**config.mk**
```make
export PLATFORM = asap7
export DESIGN_NAME = evt_counter_bank_flat
export DESIGN_NICKNAME = d
export VERILOG_FILES = /design/src/rtl/evt_counter_pkg.sv /design/src/rtl/evt_counter_bank_if.sv /design/src/rtl/evt_counter_bank_channel.sv /design/src/rtl/evt_counter_bank.sv /design/src/flat_wrapper.sv
export SDC_FILE = /design/constraint.sdc
export NUM_CORES = 1
export LEC_CHECK = 0
export ABC_AREA = 1
export BUFFER_PORTS_ARGS = -buffer_cell BUFx2_ASAP7_75t_R
export CORE_UTILIZATION = 25
export CORNER = BC
export DETAILED_ROUTE_END_ITERATION = 16
export GPL_TIMING_DRIVEN = 0
export SLEW_MARGIN = 25
export SYNTH_ARGS = -nofsm -noshare
export SYNTH_HDL_FRONTEND = slang
export SYNTH_SLANG_ARGS = --single-unit
export TNS_END_PERCENT = 1
```
**constraint.sdc**
```tcl
# times in ps, capacitances in fF
create_clock -name clk_in -period 763 [get_ports clk_in]
set_input_delay 0 -clock clk_in [delete_from_list [all_inputs] [get_ports clk_in]]
set_output_delay 0 -clock clk_in [all_outputs]
set_load 10 [all_outputs]
```
**src/rtl/evt_counter_pkg.sv**
```systemverilog
// Shared types and constants for the modulo event counter bank.
package evt_counter_pkg;

  typedef enum logic {
    WR_COUNT = 1'b0,
    WR_MOD   = 1'b1
  } wr_sel_t;

  localparam logic DIR_UP   = 1'b0;
  localparam logic DIR_DOWN = 1'b1;

  // Channel-select width; a single-channel bank still needs one select bit.
  function automatic int ch_w(input int n);
    return (n > 1) ? $clog2(n) : 1;
  endfunction

endpackage

```
**src/rtl/evt_counter_bank_if.sv**
```systemverilog
// Event, control, write-bus and status signals of the event counter bank.
interface evt_counter_bank_if
  import evt_counter_pkg::*;
#(
  parameter int NUM_CH = 4,
  parameter int WIDTH  = 17
);
  localparam int CH_W = ch_w(NUM_CH);

  logic [NUM_CH-1:0]            evt_in;
  logic [NUM_CH-1:0]            en_in;
  logic [NUM_CH-1:0]            dir_in;
  logic                         wr_valid_in;
  logic [CH_W-1:0]              wr_ch_in;
  wr_sel_t                      wr_sel_in;
  logic [WIDTH-1:0]             wr_data_in;
  logic [NUM_CH-1:0][WIDTH-1:0] count_out;
  logic [NUM_CH-1:0][WIDTH-1:0] mod_out;
  logic [NUM_CH-1:0]            wrap_out;

  modport master (
    output evt_in, en_in, dir_in, wr_valid_in, wr_ch_in, wr_sel_in, wr_data_in,
    input  count_out, mod_out, wrap_out
  );

  modport slave (
    input  evt_in, en_in, dir_in, wr_valid_in, wr_ch_in, wr_sel_in, wr_data_in,
    output count_out, mod_out, wrap_out
  );

endinterface

```
**src/rtl/evt_counter_bank_channel.sv**
```systemverilog
// One modulo event counter: count/modulus registers and the wrap decision.
module evt_counter_channel
  import evt_counter_pkg::*;
#(
  parameter int          WIDTH       = 17,
  parameter int unsigned DEFAULT_MOD = 115_200
) (
  input  logic             clk_i,
  input  logic             rst_i,
  input  logic             evt_i,
  input  logic             dir_i,
  input  logic             wr_count_i,
  input  logic             wr_mod_i,
  input  logic [WIDTH-1:0] wr_data_i,
  output logic [WIDTH-1:0] count_o,
  output logic [WIDTH-1:0] mod_o,
  output logic             wrap_next_o
);
  localparam logic [WIDTH-1:0] ONE = WIDTH'(1);

  logic [WIDTH-1:0] count_q, count_d;
  logic [WIDTH-1:0] mod_q, mod_d;
  logic             wrap_d;

  // A write to this channel swallows a coincident event, which also keeps
  // wrap_d low so nothing cascades out of a written channel.
  always_comb begin
    count_d = count_q;
    mod_d   = mod_q;
    wrap_d  = 1'b0;
    if (wr_count_i) begin
      count_d = wr_data_i;
    end else if (wr_mod_i) begin
      mod_d = wr_data_i;
    end else if (evt_i) begin
      unique case (dir_i)
        DIR_UP: begin
          if (mod_q == '0) begin
            count_d = count_q + ONE;
            wrap_d  = (count_q == '1);
          end else if (count_q >= mod_q - ONE) begin
            count_d = '0;
            wrap_d  = 1'b1;
          end else begin
            count_d = count_q + ONE;
          end
        end
        DIR_DOWN: begin
          if (count_q == '0) begin
            count_d = mod_q - ONE;
            wrap_d  = 1'b1;
          end else begin
            count_d = count_q - ONE;
          end
        end
        default: ;
      endcase
    end
  end

  always_ff @(posedge clk_i) begin
    if (rst_i) begin
      count_q <= '0;
      mod_q   <= WIDTH'(DEFAULT_MOD);
    end else begin
      count_q <= count_d;
      mod_q   <= mod_d;
    end
  end

  assign count_o     = count_q;
  assign mod_o       = mod_q;
  assign wrap_next_o = wrap_d;

endmodule

```
**src/rtl/evt_counter_bank.sv**
```systemverilog
// Bank of NUM_CH modulo event counters with a shared write port.
// Define EVT_COUNTER_BANK_CASCADE_EN to chain each channel's wrap into the next.
module evt_counter_bank
  import evt_counter_pkg::*;
#(
  parameter int          NUM_CH      = 4,
  parameter int          WIDTH       = 17,
  parameter int unsigned DEFAULT_MOD = 115_200
) (
  input  logic         clk_in,
  input  logic         rst_in,
  evt_counter_bank_if.slave bus
);
  localparam int CH_W = ch_w(NUM_CH);

  logic [NUM_CH-1:0] qual;
  logic [NUM_CH-1:0] wr_count;
  logic [NUM_CH-1:0] wr_mod;
  logic [NUM_CH-1:0] wrap_d;
  logic [NUM_CH-1:0] wrap_q;

  for (genvar i = 0; i < NUM_CH; i++) begin : g_ch
    logic wr_hit;
    // Selects at or above NUM_CH never match any channel and are dropped.
    assign wr_hit      = bus.wr_valid_in && (bus.wr_ch_in == CH_W'(i));
    assign wr_count[i] = wr_hit && (bus.wr_sel_in == WR_COUNT);
    assign wr_mod[i]   = wr_hit && (bus.wr_sel_in == WR_MOD);

`ifdef EVT_COUNTER_BANK_CASCADE_EN
    if (i == 0) begin : g_head
      assign qual[i] = bus.evt_in[i] & bus.en_in[i];
    end else begin : g_link
      assign qual[i] = (bus.evt_in[i] | wrap_d[i-1]) & bus.en_in[i];
    end
`else
    assign qual[i] = bus.evt_in[i] & bus.en_in[i];
`endif

    evt_counter_channel #(
      .WIDTH       (WIDTH),
      .DEFAULT_MOD (DEFAULT_MOD)
    ) u_ch (
      .clk_i       (clk_in),
      .rst_i       (rst_in),
      .evt_i       (qual[i]),
      .dir_i       (bus.dir_in[i]),
      .wr_count_i  (wr_count[i]),
      .wr_mod_i    (wr_mod[i]),
      .wr_data_i   (bus.wr_data_in),
      .count_o     (bus.count_out[i]),
      .mod_o       (bus.mod_out[i]),
      .wrap_next_o (wrap_d[i])
    );
  end

  always_ff @(posedge clk_in) begin
    if (rst_in) wrap_q <= '0;
    else        wrap_q <= wrap_d;
  end

  assign bus.wrap_out = wrap_q;

endmodule

```
**src/flat_wrapper.sv**
```systemverilog
// flat-port wrapper written by rule: the top's interface ports become plain ports
module evt_counter_bank_flat import evt_counter_pkg::*;
#(
  parameter int          NUM_CH      = 4,
  parameter int          WIDTH       = 17,
  parameter int unsigned DEFAULT_MOD = 115_200
)
  (clk_in, rst_in, bus_evt_in, bus_en_in, bus_dir_in, bus_wr_valid_in, bus_wr_ch_in, bus_wr_sel_in, bus_wr_data_in, bus_count_out, bus_mod_out, bus_wrap_out);
  evt_counter_bank_if #(.NUM_CH(NUM_CH), .WIDTH(WIDTH)) bus_i ();
  input  logic clk_in;
  input  logic rst_in;
  input wire logic [$bits(bus_i.evt_in)-1:0] bus_evt_in;
  input wire logic [$bits(bus_i.en_in)-1:0] bus_en_in;
  input wire logic [$bits(bus_i.dir_in)-1:0] bus_dir_in;
  input wire logic [$bits(bus_i.wr_valid_in)-1:0] bus_wr_valid_in;
  input wire logic [$bits(bus_i.wr_ch_in)-1:0] bus_wr_ch_in;
  input wire logic [$bits(bus_i.wr_sel_in)-1:0] bus_wr_sel_in;
  input wire logic [$bits(bus_i.wr_data_in)-1:0] bus_wr_data_in;
  output wire logic [$bits(bus_i.count_out)-1:0] bus_count_out;
  output wire logic [$bits(bus_i.mod_out)-1:0] bus_mod_out;
  output wire logic [$bits(bus_i.wrap_out)-1:0] bus_wrap_out;
  assign bus_i.evt_in = bus_evt_in;
  assign bus_i.en_in = bus_en_in;
  assign bus_i.dir_in = bus_dir_in;
  assign bus_i.wr_valid_in = bus_wr_valid_in;
  assign bus_i.wr_ch_in = bus_wr_ch_in;
  assign bus_i.wr_sel_in = bus_wr_sel_in;
  assign bus_i.wr_data_in = bus_wr_data_in;
  assign bus_count_out = bus_i.count_out;
  assign bus_mod_out = bus_i.mod_out;
  assign bus_wrap_out = bus_i.wrap_out;
  evt_counter_bank #(.NUM_CH(NUM_CH), .WIDTH(WIDTH), .DEFAULT_MOD(DEFAULT_MOD)) u_core (.clk_in(clk_in), .rst_in(rst_in), .bus(bus_i));
endmodule
```
**asap7_excerpts/config.mk**
```make
# Some lines of asap7/config.mk
# A value set with ?= is a default, which the design's own settings replace.
export DONT_USE_CELLS          = *x1p*_ASAP7* *xp*_ASAP7*
export DONT_USE_CELLS          += SDF* ICG*
export IO_PLACER_H             ?= M4
export IO_PLACER_V             ?= M5
export MIN_ROUTING_LAYER       ?= M2
export MIN_CLK_ROUTING_LAYER   ?= M4
export MAX_ROUTING_LAYER       ?= M7
```
**asap7_excerpts/tech.lef**
```lef
# Some lines of asap7/lef/asap7_tech_1x_201209.lef
LAYER M1
  TYPE ROUTING ;
  DIRECTION VERTICAL ;
  PITCH 0.036 ;
  WIDTH 0.018 ;
END M1
LAYER M2
  TYPE ROUTING ;
  DIRECTION HORIZONTAL ;
  WIDTH 0.018 ;
  PITCH 0.045 0.036 ;
END M2
LAYER M3
  TYPE ROUTING ;
  DIRECTION VERTICAL ;
  PITCH 0.036 ;
  WIDTH 0.018 ;
END M3
LAYER M4
  TYPE ROUTING ;
  DIRECTION HORIZONTAL ;
  PITCH 0.048 ;
  WIDTH 0.024 ;
END M4
LAYER M5
  TYPE ROUTING ;
  DIRECTION VERTICAL ;
  PITCH 0.048 ;
  WIDTH 0.024 ;
END M5
LAYER M6
  TYPE ROUTING ;
  DIRECTION HORIZONTAL ;
  PITCH 0.064 ;
  WIDTH 0.032 ;
END M6
LAYER M7
  TYPE ROUTING ;
  DIRECTION VERTICAL ;
  PITCH 0.064 ;
  WIDTH 0.032 ;
  TYPE ROUTING ;
  DIRECTION VERTICAL ;
END M7
# Some lines of asap7/lef/asap7sc7p5t_28_R_1x_220121a.lef
SITE asap7sc7p5t
  CLASS CORE ;
  SIZE 0.054 BY 0.270 ;
END asap7sc7p5t
```
**asap7_excerpts/setRC.tcl**
```tcl
# Some lines of asap7/setRC.tcl
# kohm/um and fF/um, for estimates until the routed wires are extracted.
set_layer_rc -layer M2 -resistance 4.62311E-02 -capacitance 1.84542E-01
set_layer_rc -layer M3 -resistance 3.63251E-02 -capacitance 1.53955E-01
set_layer_rc -layer M4 -resistance 2.03083E-02 -capacitance 1.89434E-01
set_layer_rc -layer M5 -resistance 1.93005E-02 -capacitance 1.71593E-01
set_layer_rc -layer M6 -resistance 1.18619E-02 -capacitance 1.76146E-01
set_layer_rc -layer M7 -resistance 1.25311E-02 -capacitance 1.47030E-01
set_wire_rc -signal -resistance 3.23151E-02 -capacitance 1.73323E-01
set_wire_rc -clock -resistance 5.13971E-02 -capacitance 1.44549E-01
```
**asap7_excerpts/cells.lib**
```liberty
/* Excerpt of the cell library that the flow read, with its values unchanged. Cells: for some kinds
   of gate, the type with the most total area after synthesis. It also covers part of the worst
   setup path after synthesis. Some of that path's arcs have their delay table, with only the index
   points near the path's slews and loads. The other tables are samples, cut to their first index
   points. Units and nominal conditions, the same in each file, are given once. Everything else is
   left out. */
/* asap7/lib/NLDM/asap7sc7p5t_AO_RVT_FF_nldm_211120.lib.gz */
library (asap7sc7p5t_AO_RVT_FF_nldm_211120) {
  delay_model : table_lookup;
  capacitive_load_unit (1,ff);
  leakage_power_unit : "1pW";
  time_unit : "1ps";
  voltage_unit : "1V";
  input_threshold_pct_fall : 50;
  input_threshold_pct_rise : 50;
  nom_temperature : 0;
  nom_voltage : 0.77;
  output_threshold_pct_fall : 50;
  output_threshold_pct_rise : 50;
  slew_lower_threshold_pct_fall : 10;
  slew_lower_threshold_pct_rise : 10;
  slew_upper_threshold_pct_fall : 90;
  slew_upper_threshold_pct_rise : 90;
  operating_conditions (PVT_0P77V_0C) {
    process : 1;
    temperature : 0;
    voltage : 0.77;
  }
  lu_table_template (delay_template_7x7_x1) {
    variable_1 : input_net_transition;
    variable_2 : total_output_net_capacitance;
  }
  cell (AOI21x1_ASAP7_75t_R) {
    area : 0.11664;
    leakage_power () {
      value : 80.7926;
    }
    pin (Y) {
      direction : output;
      function : "(!A1 * !B) + (!A2 * !B)";
      timing () {
        related_pin : "A2";
        timing_sense : negative_unate;
        timing_type : combinational;
        cell_fall (delay_template_7x7_x1) {
          index_1 ("10, 20, 40");
          index_2 ("1.44, 2.88, 5.76, 11.52");
          values ( \
            "8.51255, 11.4528, 17.2284, 28.7081", \
            "10.0469, 13.3079, 19.2672, 30.7599", \
            "12.2812, 16.0728, 22.8223, 34.6304" \
          );
        }
      }
    }
    pin (A1) {
      direction : input;
      capacitance : 1.23979;
    }
    pin (A2) {
      direction : input;
      capacitance : 1.08977;
    }
    pin (B) {
      direction : input;
      capacitance : 1.24162;
    }
  }
}
/* asap7/lib/NLDM/asap7sc7p5t_INVBUF_RVT_FF_nldm_220122.lib.gz */
library (asap7sc7p5t_INVBUF_RVT_FF_nldm_211120) {
  lu_table_template (delay_template_7x7_x1) {
    variable_1 : input_net_transition;
    variable_2 : total_output_net_capacitance;
  }
  cell (BUFx6f_ASAP7_75t_R) {
    area : 0.1458;
    pin (Y) {
      direction : output;
      function : "A";
      timing () {
        related_pin : "A";
        timing_sense : positive_unate;
        timing_type : combinational;
        cell_fall (delay_template_7x7_x1) {
          index_1 ("20, 40");
          index_2 ("5.76, 11.52, 23.04");
          values ( \
            "18.0847, 20.795, 25.6444", \
            "22.59, 25.426, 30.38" \
          );
        }
      }
    }
    pin (A) {
      direction : input;
      capacitance : 1.33316;
    }
  }
  cell (INVx1_ASAP7_75t_R) {
    area : 0.04374;
    pin (Y) {
      direction : output;
      function : "!A";
      timing () {
        related_pin : "A";
        timing_sense : negative_unate;
        timing_type : combinational;
        cell_rise (delay_template_7x7_x1) {
          index_1 ("20, 40, 80");
          index_2 ("11.52, 23.04");
          values ( \
            "38.7117, 68.7532", \
            "45.8807, 76.0423", \
            "59.6935, 89.9615" \
          );
        }
      }
    }
    pin (A) {
      direction : input;
      capacitance : 0.683716;
    }
  }
}
/* asap7/lib/NLDM/asap7sc7p5t_OA_RVT_FF_nldm_211120.lib.gz */
library (asap7sc7p5t_OA_RVT_FF_nldm_211120) {
  cell (OAI21x1_ASAP7_75t_R) {
    area : 0.11664;
    leakage_power () {
      value : 91.5746;
    }
    pin (Y) {
      direction : output;
      function : "(!A1 * !A2) + (!B)";
    }
    pin (A1) {
      direction : input;
      capacitance : 1.23921;
    }
    pin (A2) {
      direction : input;
      capacitance : 1.07892;
    }
    pin (B) {
      direction : input;
      capacitance : 1.37889;
    }
  }
}
/* asap7/lib/NLDM/asap7sc7p5t_SIMPLE_RVT_FF_nldm_211120.lib.gz */
library (asap7sc7p5t_SIMPLE_RVT_FF_nldm_250407) {
  lu_table_template (delay_template_7x7) {
    variable_1 : input_net_transition;
    variable_2 : total_output_net_capacitance;
  }
  cell (NAND2x1_ASAP7_75t_R) {
    area : 0.08748;
    cell_leakage_power : 73.0228;
    leakage_power () {
      value : 73.0228;
    }
    pin (Y) {
      direction : output;
      function : "(!A) + (!B)";
    }
    pin (A) {
      direction : input;
      capacitance : 1.07898;
    }
    pin (B) {
      direction : input;
      capacitance : 1.08055;
    }
  }
  cell (NAND2x2_ASAP7_75t_R) {
    area : 0.1458;
    pin (Y) {
      direction : output;
      function : "(!A) + (!B)";
      timing () {
        related_pin : "A";
        timing_sense : negative_unate;
        timing_type : combinational;
        cell_rise (delay_template_7x7) {
          index_1 ("40, 80, 160");
          index_2 ("5.76, 11.52, 23.04");
          values ( \
            "24.8643, 33.517, 48.88", \
            "33.5988, 44.9362, 62.9085", \
            "46.3945, 61.2255, 84.9883" \
          );
        }
      }
    }
    pin (A) {
      direction : input;
      capacitance : 2.09909;
    }
    pin (B) {
      direction : input;
      capacitance : 2.22176;
    }
  }
  cell (NOR2x1_ASAP7_75t_R) {
    area : 0.08748;
    pin (Y) {
      direction : output;
      function : "(!A * !B)";
      timing () {
        related_pin : "A";
        timing_sense : negative_unate;
        timing_type : combinational;
        cell_rise (delay_template_7x7) {
          index_1 ("10, 20");
          index_2 ("0.72, 1.44");
          values ( \
            "8.09743, 10.0696", \
            "9.68593, 12.0373" \
          );
        }
      }
    }
    pin (A) {
      direction : input;
      capacitance : 1.08944;
    }
    pin (B) {
      direction : input;
      capacitance : 1.10419;
    }
  }
  cell (XOR2x2_ASAP7_75t_R) {
    area : 0.16038;
    cell_leakage_power : 157.72;
    leakage_power () {
      value : 157.72;
    }
    pin (Y) {
      direction : output;
      function : "(A * !B) + (!A * B)";
    }
    pin (A) {
      direction : input;
      capacitance : 0.995826;
    }
    pin (B) {
      direction : input;
      capacitance : 1.08174;
    }
  }
}
/* asap7/lib/NLDM/asap7sc7p5t_SEQ_RVT_FF_nldm_220123.lib */
library (asap7sc7p5t_SEQ_RVT_FF_nldm_220123) {
  power_lut_template (passive_power_template_7x1) {
    variable_1 : input_transition_time;
  }
  cell (DFFHQNx1_ASAP7_75t_R) {
    area : 0.2916;
    leakage_power () {
      value : 150.698;
    }
    pin (QN) {
      direction : output;
      function : "IQN";
    }
    pin (CLK) {
      direction : input;
      capacitance : 0.52201;
      internal_power () {
        when : "(!D * !QN)";
        fall_power (passive_power_template_7x1) {
          index_1 ("5, 10");
          values ( \
            "0.729938, 0.724046" \
          );
        }
      }
    }
    pin (D) {
      direction : input;
      capacitance : 0.62135;
    }
    ff (IQN,IQNN) {
      clocked_on : "CLK";
      next_state : "!D";
    }
  }
}
```
=== After elaboration in Yosys (flattened, before gate mapping) ===
Cells that the tools add are included.

* Bits in registers: 140
* Input port bits: 35
* Output and inout port bits: 140
* Word-level logic and storage cells: 137

* Add/subtract/negate cells: 12
* $lt $le $gt $ge: 4
* Equality and inequality tests: 11
* Muxes and demuxes: 44
* Bitwise gates (word level): 17
* Reduce and logical (&&, ||, !) cells: 37

{| class="wikitable"
|+ Operator list
! operator !! number
|-
| 17-bit two-way mux || 24
|-
| 17-bit logical NOT || 8
|-
| 17-bit case mux with 2 select lines || 4
|-
| 17-bit by 1-bit subtractor with 17-bit output (second input constant) || 8
|-
| 17-bit by 1-bit adder with 17-bit output (second input constant) || 4
|-
| 17-bit == test (second input constant) || 4
|-
| 17-bit >= comparator || 4
|-
| 2-bit AND reduction || 8
|-
| 4-bit OR reduction || 4
|-
| 1-bit inverter || 13
|-
| 1-bit logical AND || 12
|-
| 1-bit two-way mux || 12
|-
| 2-bit inequality test (second input constant) || 4
|-
| 1-bit case mux with 2 select lines || 4
|-
| 2-bit nonzero test || 4
|-
| 1-bit AND || 4
|-
| 2-bit == test (second input constant) || 2
|-
| 2-bit by 1-bit == test with 1-bit output (second input constant) || 1
|-
| 2-bit logical NOT || 1
|}

=== Logic depth before layout (Yosys ltp) ===
* Word-level depth: 8
* Depth in mapped cells: 18
* Depth with buffers taken out: 16

=== Hierarchy ===
Synthesis repeated with hierarchy kept, for this count alone.

* Cells, all modules: 1977
* Area, all modules: 228.235 um^2

{| class="wikitable"
|+ Modules (own cells, without submodules)
! module !! times used !! cells each !! area an instance (um^2) !! seq. area each (um^2)
|-
| evt_counter_channel (u_core.g_ch[0].u_ch ...) || 3 || 482 || 55.666 || 9.914
|-
| evt_counter_channel (u_core.g_ch[3].u_ch) || 1 || 495 || 57.008 || 9.914
|-
| evt_counter_bank || 1 || 36 || 4.228 || 1.166
|}

=== Worst setup path after synthesis ===
No wires, ideal clock.

* Path type: reg2reg
* From: register u_core.g_ch[2].u_ch.mod_q[2]
* To: register u_core.g_ch[2].u_ch.count_q[10]
* Library setup time: 11.2 ps
* Arrival time: 336.1 ps
* Data required time: 751.8 ps
* Path slack: 415.7 ps
* Stages on the path, launching flop included: 16
* Buffers on the path: 1
* Clock period less this slack: 347.3 ps
* Path through: DFFHQNx1 > INVx1 > NOR2x1 > NAND2x2 > NOR2x2 > NAND2x2 > AOI21x1 > NAND2x1 > NAND2x1 > NOR2x1 > NAND2x1 > AOI21x1 > NOR2x2 > BUFx6f > AOI22x1 > OAI21x1

* Word-level cells in the longest chain between the ends: 8
* Elaborated cells on any way between the ends: 10
* Classes of those cells: add/sub (1); order compare (1); mux (7); reduce/logical (1)

{| class="wikitable"
|+ Ends and longest elaborated chain
! what !! RTL line !! text
|-
| start, declared || evt_counter_bank_channel.sv:22 || <nowiki>logic [WIDTH-1:0] mod_q, mod_d;</nowiki>
|-
| start signal, assigned || evt_counter_bank_channel.sv:64 || <nowiki>mod_q <= WIDTH'(DEFAULT_MOD);</nowiki>
|-
| start signal, assigned || evt_counter_bank_channel.sv:67 || <nowiki>mod_q <= mod_d;</nowiki>
|-
| 17-bit by 1-bit subtractor with 17-bit output || evt_counter_bank_channel.sv:41, evt_counter_bank_channel.sv:50 ||
|-
| 17-bit >= comparator || evt_counter_bank_channel.sv:41 || <nowiki>end else if (count_q >= mod_q - ONE) begin</nowiki>
|-
| 17-bit two-way mux || evt_counter_bank_channel.sv:41 ||
|-
| 17-bit two-way mux || evt_counter_bank_channel.sv:38 || <nowiki>if (mod_q == '0) begin</nowiki>
|-
| 17-bit case mux with 2 select lines * || evt_counter_bank_channel.sv:36 || <nowiki>unique case (dir_i)</nowiki>
|-
| 17-bit two-way mux * || evt_counter_bank_channel.sv:35 || <nowiki>end else if (evt_i) begin</nowiki>
|-
| 17-bit two-way mux * || evt_counter_bank_channel.sv:33 || <nowiki>end else if (wr_mod_i) begin</nowiki>
|-
| 17-bit two-way mux * || evt_counter_bank_channel.sv:31 || <nowiki>if (wr_count_i) begin</nowiki>
|-
| end signal, assigned || evt_counter_bank_channel.sv:66 || <nowiki>count_q <= count_d;</nowiki>
|-
| end, declared || evt_counter_bank_channel.sv:21 || <nowiki>logic [WIDTH-1:0] count_q, count_d;</nowiki>
|}

Every way passes the cells marked *; elsewhere a longest branch is shown, timed or not. The select of a mux whose other input is x is not followed.
A chain may end at the register's enable or synchronous reset.

=== Worst setup path in the final report ===
* From: register u_core.g_ch[1].u_ch.count_q[0]
* To: register u_core.g_ch[1].u_ch.count_q[14]

* Word-level cells in the longest chain between the ends: 7
* Elaborated cells on any way between the ends: 11
* Classes of those cells: add/sub (2); order compare (1); mux (7); reduce/logical (1)

{| class="wikitable"
|+ Ends and longest elaborated chain
! what !! RTL line
|-
| start, declared || evt_counter_bank_channel.sv:21
|-
| start signal, assigned || evt_counter_bank_channel.sv:66
|-
| 17-bit by 1-bit adder with 17-bit output or 17-bit >= comparator (tied branches) || evt_counter_bank_channel.sv:39, evt_counter_bank_channel.sv:45, evt_counter_bank_channel.sv:41
|-
| 17-bit two-way mux || evt_counter_bank_channel.sv:41
|-
| 17-bit two-way mux || evt_counter_bank_channel.sv:38
|-
| 17-bit case mux with 2 select lines * || evt_counter_bank_channel.sv:36
|-
| 17-bit two-way mux * || evt_counter_bank_channel.sv:35
|-
| 17-bit two-way mux * || evt_counter_bank_channel.sv:33
|-
| 17-bit two-way mux * || evt_counter_bank_channel.sv:31
|}

Marked as above.

=== The excerpt's cells in the synthesized netlist ===
{| class="wikitable"
|+ Instances and area
! cell type !! number !! area (um^2)
|-
| DFFHQNx1 || 140 || 40.824
|-
| NAND2x1 || 280 || 24.494
|-
| XOR2x2 || 116 || 18.604
|-
| OAI21x1 || 151 || 17.613
|-
| AOI21x1 || 142 || 16.563
|-
| NOR2x1 || 177 || 15.484
|-
| INVx1 || 215 || 9.404
|-
| NAND2x2 || 13 || 1.895
|-
| BUFx6f || 5 || 0.729
|-
| types not in the excerpt (26) || 664 || 71.252
|-
| total || 1903 || 216.863
|}

=== Cell delays on the worst setup path before layout ===
No wires, ideal clock.

* Path type: reg2reg
* Launch clock arrival: 0.0 ps

{| class="wikitable"
|+ Arcs
! cell type !! arc !! transitions !! slew at the input (ps) !! fanout !! load (fF) !! cell delay (ps) !! arrival at the output (ps)
|-
| DFFHQNx1 || CLK -> QN || rise -> fall || 0.0 || 3 || 2.80 || 39.7 || 39.7
|-
| INVx1 || A -> Y || fall -> rise || 24.4 || 3 || 11.70 || 40.7 || 80.5
|-
| NOR2x1 || A -> Y || rise -> fall || 71.7 || 3 || 5.66 || 36.9 || 117.4
|-
| NAND2x2 || A -> Y || fall -> rise || 45.0 || 6 || 7.06 || 28.0 || 145.4
|-
| NOR2x2 || B -> Y || rise -> fall || 33.8 || 8 || 10.20 || 25.0 || 170.3
|-
| NAND2x2 || B -> Y || fall -> rise || 32.2 || 2 || 1.77 || 12.9 || 183.3
|-
| AOI21x1 || A2 -> Y || rise -> fall || 14.4 || 4 || 3.86 || 14.3 || 197.5
|-
| NAND2x1 || B -> Y || fall -> rise || 34.6 || 2 || 2.30 || 19.1 || 216.7
|-
| NAND2x1 || A -> Y || rise -> fall || 26.7 || 1 || 1.09 || 9.1 || 225.8
|-
| NOR2x1 || A -> Y || fall -> rise || 13.4 || 1 || 1.08 || 9.7 || 235.5
|-
| NAND2x1 || A -> Y || rise -> fall || 14.4 || 1 || 1.24 || 8.3 || 243.8
|-
| AOI21x1 || B -> Y || fall -> rise || 11.7 || 5 || 7.97 || 28.2 || 272.0
|-
| NOR2x2 || B -> Y || rise -> fall || 50.7 || 5 || 5.69 || 21.6 || 293.6
|-
| BUFx6f || A -> Y || fall -> fall || 27.2 || 10 || 11.57 || 22.5 || 316.1
|-
| AOI22x1 || A1 -> Y || fall -> rise || 13.8 || 1 || 1.08 || 12.5 || 328.6
|-
| OAI21x1 || A2 -> Y || rise -> fall || 15.7 || 1 || 0.62 || 7.6 || 336.1
|}

* Arrival time: 336.1 ps
* Data required time: 751.8 ps
* Path slack: 415.7 ps

==> impl_metrics.yaml <==
run_status:
  status: "finished clean"
finish:
  finish.instance_area_um2: 251.8
  final_nets: 2229
  syn2layout_area_growth_pct: 16.12
  fillers: 4135
  utilization_pct: 29.40
  diodes: 0
  drive_above_1_share_pct: 35.98
floorplan:
  dieWidth_um: 31.45
  io-pin-count: 175
  core_um2: 856.6
  initial_core_util_pct: 25.32
  die_area_um2: 989.2
  fp.dieH_um: 31.45
  rows: 108
yosys:
  syn_nets: 1938
  ys_top_cells_by_count: "NAND2x1, INVx1, NOR2x1"
  synth_cell_type_count: 35
  yosys_warnings: 1
  synth_cells: 1903
  syn_area_per_cell_um2: 0.1140
  syn-cell-area_um2: 216.9
  yosysMostFrequentCell: "NAND2x1"
  synth-main-ff-cell: "DFFHQNx1"
  synth.area.top_cells: "DFFHQNx1, NAND2x1, XOR2x2"
  yosysTopAreaCell: "DFFHQNx1"
  async_reset_ff_share_pct: 0
  ys_ff_latch: 140
  yosys.area.top_type_share_pct: 18.82
  ys_seq_area_share_pct: 18.82
place:
  hpwl_um: 5507
  place_area_um2: 236.4
  io_buffers: 160
  gp_congestion: 0.5817
cts:
  ctsHoldBuffers: 112
  htreeDepth: 4
  cts_root_buffer: "BUFx8"
  postCtsSetupRepairBufs: 0
  cts_buffers: 17
  cts_resized: 0
  cts_sinks: 140
  tritoncts: "built"
  clk_path_buf_depth: 2
  clk_latency_ps: 66
  clk_pin_slew_ps: 13
critical_path:
  endpoint_kind: "flop"
  worstRegToRegCells: 14
  worstSetupPathDepth: 14
  cp_common_cell: "BUFx2"
  critPathLaunchType: "flop"
  critical_path_class: "flop to flop"
  path_max_fanout: 10
  slowest_delay_ps: 51
  critPathRequiredTime_ps: 819
  cp_slowest_cell: "DFFHQNx1"
  cp_cell_sequence: "NAND2x1 > NOR2x1 > AND3x1 > NAND3x1 > NOR3x1 > NAND3x1 > NOR3x1 > AND3x1 > BUFx2 > AOI21x1 > OAI21x1 > BUFx2 > AOI21x1 > BUFx2"
  critical_path.top_delay_family: "simple AND/OR/NAND/NOR gates"
  arrival_ps: 429
  critPathBufInv: 3
power_and_ir_drop:
  p_sw_uw: 538.0
  switching_share_pct: 41.68
  combinationalPowerShare_pct: 45.0
  vdd_drop_max_v: 0.001759
  seqPwrFrac_pct: 24.4
  power_leakage_uw: 0.1713
  total_power_uw: 1291
  clockPowerShare_pct: 30.6
  internal_power_uw: 752.7
  power_density_nw_per_um2: 5126
timing:
  rsz0062_at_grt: "false"
  slew_headroom_pct: 70.88
  finalCriticalPeriod_ps: 372.9
  finalSetupTns_ps: 0
  skew_ps: 7.864
  hold_viol_final: 0
  setup_violations: 0
  drv_slew: 0
  worstMarginPinSlew_ps: 93.17
  clock.fmax_ghz: 2.682
  finalCritPeriodShare_pct: 48.87
global_route:
  grt_usage_pct: 8.636
  grt_pass1_vias: 15607
  grt_pass1_wl_um: 10130
  overflow: 0
  grt_max_degree: 17
detailed_routing:
  first_pass_iters: 4
  drc: 0
  wirelength_um: 7155
  drt_iter0_drc: 318
  num_vias: 18064
  ant_nets: 0
  vias_per_cell: 7.290
  post_drt_wl_per_cell_um: 2.887
hold_path:
  hold_depth: 6
  min_path_type: "primary input to flop"
job:
  cap_violations: 0
## routing by layer
layer  global-route usage (%)  routed length [um]
M2                      20.26                2880
M3                      17.24                3445
M4                      2.992                 707
M5                      1.390                 122
M6                          0                   0
M7                          0                   0
## cells by family (layout without fill, tap and decap cells)
kind of cell / after synthesis / after routing / synth area share [%]
XOR/XNOR: 119 / 119 / 8.814
buffers and inverters: 334 / 638 / 8.511
AND/OR/NAND/NOR: 700 / 700 / 32.30
flip-flops: 140 / 140 / 18.82
AO/OA/AOI/OAI: 602 / 602 / 31.06
adder cells (fa/ha/maj): 8 / 8 / 0.4841
## cell type report
class | count | area, um2 | area share [%]
multi-input combinational | 1429 | 157.6 | 62.58
sequential | 140 | 40.82 | 16.21
timing repair buffer | 272 | 19.83 | 7.874
inverter | 228 | 10.16 | 4.035
buffer | 106 | 8.296 | 3.294
tap | 271 | 7.902 | 3.138
clock buffer | 22 | 6.284 | 2.495
clock inverter | 10 | 0.9477 | 0.3763
## path summary, 6_finish.rpt
check / slack, ps / from / end
max reg2reg: 390 / u_core.g_ch[1].u_ch.count_o[0] / u_core.g_ch[1].u_ch.count_o[14]
min reg2reg: 55 / u_core.g_ch[2].u_ch.mod_o[14] / u_core.g_ch[2].u_ch.mod_o[14]
min: 4 / bus_wr_data_in[16] / u_core.g_ch[1].u_ch.count_o[16]
max: 390 / u_core.g_ch[1].u_ch.count_o[0] / u_core.g_ch[1].u_ch.count_o[14]
## power groups by stage
stage,sequential (uW),combinational [uW],clock (uW)
floorplan,322,489,0
global placement,324,565,0
detailed placement,324,566,0
CTS,316,582,398
global route,316,604,409
finish,315,581,395
## worst register-to-register path: stages (launching register included)
cell,delay (ps)
DFFHQNx1,51
NAND2x1,27
NOR2x1,21
AND3x1,22
NAND3x1,22
NOR3x1,34
NAND3x1,31
NOR3x1,21
AND3x1,33
BUFx2,39
AOI21x1,18
OAI21x1,7
BUFx2,15
AOI21x1,8
BUFx2,16
## registers in the layout, summed over array words and instances (netlist names)
name and count:
u_core.g_ch.u_ch.mod_o 68, u_core.g_ch.u_ch.count_o 68, u_core.bus.wrap_out 4
## per-stage QoR
step / instances / hold slack [ps] / setup WS, ps
after floorplan: 1903 / 5.571 / 415.7
after global placement: 2334 / 33.46 / 399.6
after detailed placement: 2334 / 34.04 / 397.9
after CTS: 2478 / 1.118 / 393.4
after global routing: 2478 / 1.474 / 380.0
final: 2478 / 3.588 / 390.1
## layout by cell type, fill, tap and decap left out, drive strengths merged, types with 39 or more instances in the layout
| master | netlist | final |
|---|---|---|
| AOI21 | 142 | 142 |
| BUF | 106 | 400 |
| AOI22 | 39 | 39 |
| NAND3 | 43 | 43 |
| OA21 | 136 | 136 |
| XOR2 | 118 | 118 |
| AO21 | 88 | 88 |
| NAND2 | 293 | 293 |
| OAI21 | 151 | 151 |
| NOR2 | 193 | 193 |
| DFFHQN | 140 | 140 |
| NOR3 | 43 | 43 |
| AND2 | 69 | 69 |
| INV | 228 | 238 |
No activity file was read; power rests on OpenSTA's default activity.
